===== config.mk =====
export PLATFORM = asap7
export DESIGN_NAME = instr_fetch_flat
export DESIGN_NICKNAME = d
export VERILOG_FILES = /design/src/rtl/instr_fetch_if.sv /design/src/rtl/instr_fetch.sv /design/src/flat_wrapper.sv
export SDC_FILE = /design/constraint.sdc
export NUM_CORES = 2
export LEC_CHECK = 0
export BUFFER_PORTS_ARGS = -buffer_cell BUFx4_ASAP7_75t_R
export CORE_MARGIN = 1.5
export CORE_UTILIZATION = 40
export CORNER = TC
export DETAILED_ROUTE_END_ITERATION = 8
export GPL_TIMING_DRIVEN = 0
export PLACE_DENSITY_LB_ADDON = 0.08
export SLEW_MARGIN = 20
export SYNTH_ARGS = -nofsm -noshare
export SYNTH_HDL_FRONTEND = slang
export SYNTH_SLANG_ARGS = --single-unit
export TNS_END_PERCENT = 5

===== constraint.sdc =====
# times in ps, capacitances in fF
create_clock -name clk_i -period 640 [get_ports clk_i]
set_input_delay 0 -clock clk_i [delete_from_list [all_inputs] [get_ports clk_i]]
set_output_delay 0 -clock clk_i [all_outputs]
set_load 3 [all_outputs]

===== src/rtl/instr_fetch_if.sv =====
// Fetch-stage bundle: host control/load side plus the instruction stream to the execute stage.
interface instr_fetch_if #(
  parameter int IMEM_DEPTH = 64,
  parameter int FIFO_DEPTH = 4
);
  localparam int AW = $clog2(IMEM_DEPTH);
  localparam int CW = $clog2(FIFO_DEPTH) + 1;

  logic          run;
  logic          load_en;
  logic [AW-1:0] load_addr;
  logic [31:0]   load_data;
  logic [31:0]   instruction;
  logic          instr_valid;
  logic          instr_ready;
  logic [31:0]   instr_pc;
  logic [CW-1:0] fifo_count;
  logic          done;

  // master: the fetch unit, which sources the instruction stream
  modport master (
    input  run, load_en, load_addr, load_data, instr_ready,
    output instruction, instr_valid, instr_pc, fifo_count, done
  );

  // slave: host/consumer side driving control and accepting instructions
  modport slave (
    output run, load_en, load_addr, load_data, instr_ready,
    input  instruction, instr_valid, instr_pc, fifo_count, done
  );
endinterface


===== src/rtl/instr_fetch.sv =====
// Instruction fetch: loadable IMEM, PC, sync-read issue and a prefetch FIFO that stops
// at an all-zero terminator word or the last memory word.
module instr_fetch #(
  parameter int          IMEM_DEPTH = 64,
  parameter int          FIFO_DEPTH = 4,
  parameter logic [31:0] RESET_PC   = 32'h0
) (
  input  logic          clk_i,
  input  logic          rst_i,
  instr_fetch_if.master bus
);
  localparam int AW = $clog2(IMEM_DEPTH);
  localparam int PW = $clog2(FIFO_DEPTH);
  localparam int CW = PW + 1;

  localparam logic [1:0] S_IDLE  = 2'd0;
  localparam logic [1:0] S_FETCH = 2'd1;
  localparam logic [1:0] S_DRAIN = 2'd2;
  localparam logic [1:0] S_DONE  = 2'd3;

  localparam logic [AW-1:0] LAST_IDX = '1;
  localparam logic [CW:0]   FD       = (CW+1)'(FIFO_DEPTH);

  logic [1:0]    state_q, state_d;
  logic [31:0]   pc_q, pc_d;
  logic [31:0]   rd_pc_q;
  logic [31:0]   rdata_q;
  logic          inflight_q;
  logic [PW-1:0] wptr_q, rptr_q;
  logic [CW-1:0] count_q;

  logic [31:0] mem     [IMEM_DEPTH];
  logic [31:0] fifo_w  [FIFO_DEPTH];
  logic [31:0] fifo_pc [FIFO_DEPTH];

  logic          term, push, pop, issue, mem_we;
  logic [CW:0]   occ;

  assign term   = inflight_q && (rdata_q == 32'h0);
  assign push   = inflight_q && (rdata_q != 32'h0);
  assign pop    = bus.instr_valid && bus.instr_ready;
  // Reserve a FIFO slot for the in-flight read so a returning word always fits.
  assign occ    = {1'b0, count_q} + {{CW{1'b0}}, inflight_q};
  assign issue  = (state_q == S_FETCH) && bus.run && !term && (occ < FD);
  assign mem_we = bus.load_en && ((state_q == S_IDLE) || (state_q == S_DONE));

  always_comb begin
    state_d = state_q;
    pc_d    = pc_q;
    unique case (state_q)
      S_IDLE: if (bus.run && !bus.load_en) state_d = S_FETCH;
      S_FETCH: begin
        if (issue) pc_d = pc_q + 32'd4;
        if (term) begin
          pc_d    = rd_pc_q;
          state_d = S_DRAIN;
        end else if (issue && (pc_q[AW+1:2] == LAST_IDX)) begin
          state_d = S_DRAIN;
        end else if (!bus.run && !inflight_q) begin
          state_d = S_IDLE;
        end
      end
      S_DRAIN: begin
        if (term) pc_d = rd_pc_q;
        if ((count_q == '0) && !inflight_q) state_d = S_DONE;
      end
      S_DONE: if (!bus.run) begin
        pc_d    = RESET_PC;
        state_d = S_IDLE;
      end
      default: state_d = S_IDLE;
    endcase
  end

  always_ff @(posedge clk_i) begin
    if (rst_i) begin
      state_q    <= S_IDLE;
      pc_q       <= RESET_PC;
      inflight_q <= 1'b0;
      wptr_q     <= '0;
      rptr_q     <= '0;
      count_q    <= '0;
    end else begin
      state_q    <= state_d;
      pc_q       <= pc_d;
      inflight_q <= issue;
      if (push) wptr_q <= wptr_q + 1'b1;
      if (pop)  rptr_q <= rptr_q + 1'b1;
      if (push && !pop)      count_q <= count_q + 1'b1;
      else if (pop && !push) count_q <= count_q - 1'b1;
    end
  end

  // Storage and read datapath carry no reset; memory survives rst by design.
  always_ff @(posedge clk_i) begin
    if (mem_we) mem[bus.load_addr] <= bus.load_data;
    if (issue) begin
      rdata_q <= mem[pc_q[AW+1:2]];
      rd_pc_q <= pc_q;
    end
    if (push) begin
      fifo_w[wptr_q]  <= rdata_q;
      fifo_pc[wptr_q] <= rd_pc_q;
    end
  end

  assign bus.instr_valid = (count_q != '0);
  assign bus.instruction = bus.instr_valid ? fifo_w[rptr_q]  : 32'h0;
  assign bus.instr_pc    = bus.instr_valid ? fifo_pc[rptr_q] : 32'h0;
  assign bus.fifo_count  = count_q;
  assign bus.done        = (state_q == S_DONE);
endmodule


===== src/flat_wrapper.sv =====
// flat-port wrapper written by rule: the top's interface ports become plain ports
module instr_fetch_flat 
#(
  parameter int          IMEM_DEPTH = 64,
  parameter int          FIFO_DEPTH = 4,
  parameter logic [31:0] RESET_PC   = 32'h0
)
  (clk_i, rst_i, bus_run, bus_load_en, bus_load_addr, bus_load_data, bus_instr_ready, bus_instruction, bus_instr_valid, bus_instr_pc, bus_fifo_count, bus_done);
  instr_fetch_if #(.IMEM_DEPTH(IMEM_DEPTH), .FIFO_DEPTH(FIFO_DEPTH)) bus_i ();
  input  logic clk_i;
  input  logic rst_i;
  input wire logic [$bits(bus_i.run)-1:0] bus_run;
  input wire logic [$bits(bus_i.load_en)-1:0] bus_load_en;
  input wire logic [$bits(bus_i.load_addr)-1:0] bus_load_addr;
  input wire logic [$bits(bus_i.load_data)-1:0] bus_load_data;
  input wire logic [$bits(bus_i.instr_ready)-1:0] bus_instr_ready;
  output wire logic [$bits(bus_i.instruction)-1:0] bus_instruction;
  output wire logic [$bits(bus_i.instr_valid)-1:0] bus_instr_valid;
  output wire logic [$bits(bus_i.instr_pc)-1:0] bus_instr_pc;
  output wire logic [$bits(bus_i.fifo_count)-1:0] bus_fifo_count;
  output wire logic [$bits(bus_i.done)-1:0] bus_done;
  assign bus_i.run = bus_run;
  assign bus_i.load_en = bus_load_en;
  assign bus_i.load_addr = bus_load_addr;
  assign bus_i.load_data = bus_load_data;
  assign bus_i.instr_ready = bus_instr_ready;
  assign bus_instruction = bus_i.instruction;
  assign bus_instr_valid = bus_i.instr_valid;
  assign bus_instr_pc = bus_i.instr_pc;
  assign bus_fifo_count = bus_i.fifo_count;
  assign bus_done = bus_i.done;
  instr_fetch #(.IMEM_DEPTH(IMEM_DEPTH), .FIFO_DEPTH(FIFO_DEPTH), .RESET_PC(RESET_PC)) u_core (.clk_i(clk_i), .rst_i(rst_i), .bus(bus_i));
endmodule

==> impl_metrics.tcl <==
set metrics [dict create \
    status "finished, final reports clean" \
    dr.pass1.iters 6 \
    yosys.area.top_type "DFFHQNx1" \
    critical_path_required_ps 762 \
    htree_levels 4 \
    hold_violations 0 \
    detailed_place_hpwl_um 51400 \
    vias_per_cell 9.34 \
    avgSynthCellArea_sq_um 0.128 \
    worst-path-stages 10 \
    cts_root_buffer "BUFx16f" \
    p_seq_frac 0.446 \
    antenna_cells 0 \
    cp-start-kind "flip-flop" \
    final_util 0.434 \
    syn_nets 12500 \
    final-seq-area_sq_um 703 \
    cts_tree "built" \
    multiInputGateArea_sq_um 774 \
    die_area_sq_mm 0.00438 \
    synth_cells 12500 \
    nFillCells 19700 \
    cp_slowest_cell "DFFHQNx1" \
    m4_usage 0.104 \
    start_util 0.402 \
    synth_cell_types 37 \
    core.rowCount 233 \
    synth_compound_area_frac 0.263 \
    crit_buf_inv 5 \
    grt_pass1_vias 104000 \
    cp_cell_sequence "INVx1 -> BUFx2 -> BUFx3 -> BUFx3 -> BUFx4f -> AO21x1 -> AOI211x1 -> OA33x2 -> AO21x1 -> OA21x2" \
    areaGrowthSynthToFinish_pct 7.88 \
    nets 13000 \
    ioPinCount 112 \
    hold_depth 6 \
    clk_pin_slew_ps 16 \
    drc 0 \
    routed_wirelength_um 69600 \
    gr-total-overflow 0 \
    power_density_mw_per_mm2 8700 \
    reg2reg_depth 10 \
    p_leak_nw 1550 \
    finalCriticalPeriod_ps 637 \
    slew_viol_final 0 \
    maxSlewHeadroom 0.266 \
    hold_class "input port to flip-flop" \
    synth-xor-area-share 0.000913 \
    fp.dieH_um 66.2 \
    cp_data_arrival_time_ps 759 \
    synth-simple-area-share 0.220 \
    rsz0062_at_grt "false" \
    place_inst 13300 \
    finalPower_mw 15.0 \
    worst-setup-path-type "flip-flop to flip-flop" \
    grt_pass1_wl_um 88400 \
    grtUsageTotal 0.181 \
    fin_cells 13800 \
    cp_slowest_stage_delay_ps 87 \
    setup_viol 0 \
    synth_comb_area_leader "compound AO/OA/AOI/OAI gates" \
    clk_latency_ps 136 \
    pwr-share-comb 0.265 \
    endpoint_kind "flip-flop" \
    drt.antenna.violating_nets 0 \
    setup_tns_ps 0 \
    grt_max_degree 25 \
    grt_util_m3 0.357 \
    switchingPower_mw 4.37 \
    holdWs_ps 22.4 \
    netlist_area_sq_mm 0.00160 \
    drt_iter0_drc 3034 \
    vdd_drop_max_mv 3.37 \
    gp_congestion 0.712 \
    power.internal_mw 10.6 \
    path_max_fanout 10 \
    switching_share 0.292 \
    synth-seq-area-share 0.440 \
    ys_ff_latch 2412 \
    die_x_um 66.2 \
    grt_busiest_layer "M2" \
    fmax_mhz 1570 \
    num_vias 129000 \
    cap_violations 0 \
    cts_buffer_depth 4 \
    crit_family "buffers and inverters" \
    cts_inserted_buffers 145 \
    coreArea_sq_mm 0.00397 \
    cts_setup_buffers 0 \
    yosys-top-cells-area "DFFHQNx1, AO21x1, NOR2x1" \
    finalCritPeriodShare 0.995 \
    wire_per_inst_um 5.05 \
    cts.sinks 2412 \
    io_buffers 78 \
    yosys_warnings 1 \
    drive_above_1_share 0.275 \
    use_m2 0.361 \
    synth_fa_ha_area_frac 0.000128 \
    skew_ps 16.5 \
    worst_pin_slew_ps 235 \
    synth.top_cell.area_share 0.440 \
    p_clk_frac 0.289 \
]
-- metal layers --
layer  share of wire  vias up  routed length (um)
M7            0.0025        -                 174
M6            0.0029       18                 204
M5             0.056       99                3880
M4              0.16     1471               10800
M3              0.46    11600               32100
M2              0.32    72900               22500
M1                 -    42600                   -
-- worst register-to-register path, stage by stage, from the launching register on --
cell,delay (ps)
DFFHQNx1,87
INVx1,52
BUFx2,67
BUFx3,70
BUFx3,61
BUFx4f,71
AO21x1,40
AOI211x1,36
OA33x2,68
AO21x1,42
OA21x2,36
-- synthesized netlist by cell type (all sizes together) --
| library cell | count |
|---|---|
| OA33 | 21 |
| BUF | 1218 |
| AND3 | 91 |
| AO211 | 1 |
| OA21 | 323 |
| AOI21 | 124 |
| AND5 | 6 |
| AO222 | 71 |
| OA211 | 646 |
| AO221 | 77 |
| AND4 | 24 |
| OR2 | 117 |
| OR4 | 61 |
| FA | 1 |
| XNOR2 | 9 |
| OAI22 | 2 |
| AO21 | 2604 |
| NAND2 | 930 |
| OA22 | 3 |
| NOR2 | 2074 |
| DFFHQN | 2412 |
| AOI22 | 29 |
| AOI221 | 32 |
| AOI211 | 53 |
| INV | 673 |
| OR5 | 5 |
| AO32 | 13 |
| OAI21 | 109 |
| AND2 | 572 |
| AO22 | 40 |
| AO33 | 19 |
| OR3 | 123 |
| NOR3 | 1 |
-- path summary, 6_finish.rpt --
kind | startpoint | slack, ps | endpoint
min | bus_load_data[10] | 22 | u_core.mem[61][10]
max reg2reg | u_core.pc_q[2] | 3 | u_core.rdata_q[15]
min reg2reg | u_core.fifo_pc[0][31] | 54 | u_core.fifo_pc[0][31]
max | u_core.pc_q[2] | 3 | u_core.rdata_q[15]
-- what timing repair did --
item                                    in CTS  in global routing
endpoints found under the setup margin       8                  1
hold endpoints to repair                  2041                  0
resized for setup                            3                  1
hold buffers                               258                  0
-- layout make-up --
class,count,area share
multi-input cells,8181,0.449
flip-flops and latches,2412,0.408
plain buffers,1218,0.0527
clock buffers,232,0.0434
inverters,673,0.0171
repair buffers,336,0.0155
well taps,701,0.0119
clock inverters,21,0.00223
-- sequential cells by signal, summed over array words and instances, names as in the netlist, 3 cells and up, named ones only --
| signal | flops |
|---|---|
| u_core.fifo_w | 128 |
| u_core.rd_pc_q | 32 |
| u_core.bus.fifo_count | 3 |
| u_core.mem | 2048 |
| u_core.fifo_pc | 128 |
| u_core.pc_q | 32 |
| u_core.rdata_q | 32 |
-- power by group through the flow --
stage,sequential [mW],clock [mW],combinational [mW]
2_1_floorplan,6.70,0,2.99
3_3_place_gp,6.80,0,3.84
3_5_place_dp,6.81,0,3.86
4_1_cts,6.68,4.31,3.92
5_1_grt,6.72,4.45,4.09
6_report,6.68,4.34,3.97
-- cell usage in the layout (no fill, tap or decap), types with 109 or more instances in the layout --
cell type  synthesis  routed
OA211x2          646     646
BUFx2           1083    1365
NOR2x1          2074    2074
AOI21x1          124     124
NAND2x1          930     930
AND2x2           572     572
OR2x2            117     117
OA21x2           323     323
BUFx24             0     135
AO21x1          2604    2604
DFFHQNx1        2412    2412
INVx1            672     672
OAI21x1          109     109
OR3x1            123     123
BUFx3            135     137
-- logic make-up (layout without fill, tap and decap cells) --
logic type,Yosys count,count (layout)
simple gates,4004,4004
xor+xnor,9,9
fa+ha+maj,1,1
buf+inv,1891,2480
compound gates,4167,4167
flops,2412,2412
-- metrics by stage --
| step | setup slack (ps) | instance area [sq um] |
|---|---|---|
| finish | 3.28 | 1720 |
| global route | 5.85 | 1720 |
| CTS | 14.6 | 1720 |
| detailed placement | -37.5 | 1630 |
| global placement | -35.1 | 1630 |
| floorplan | 280 | 1600 |
Note: power is estimated with default switching activity, not from simulation.
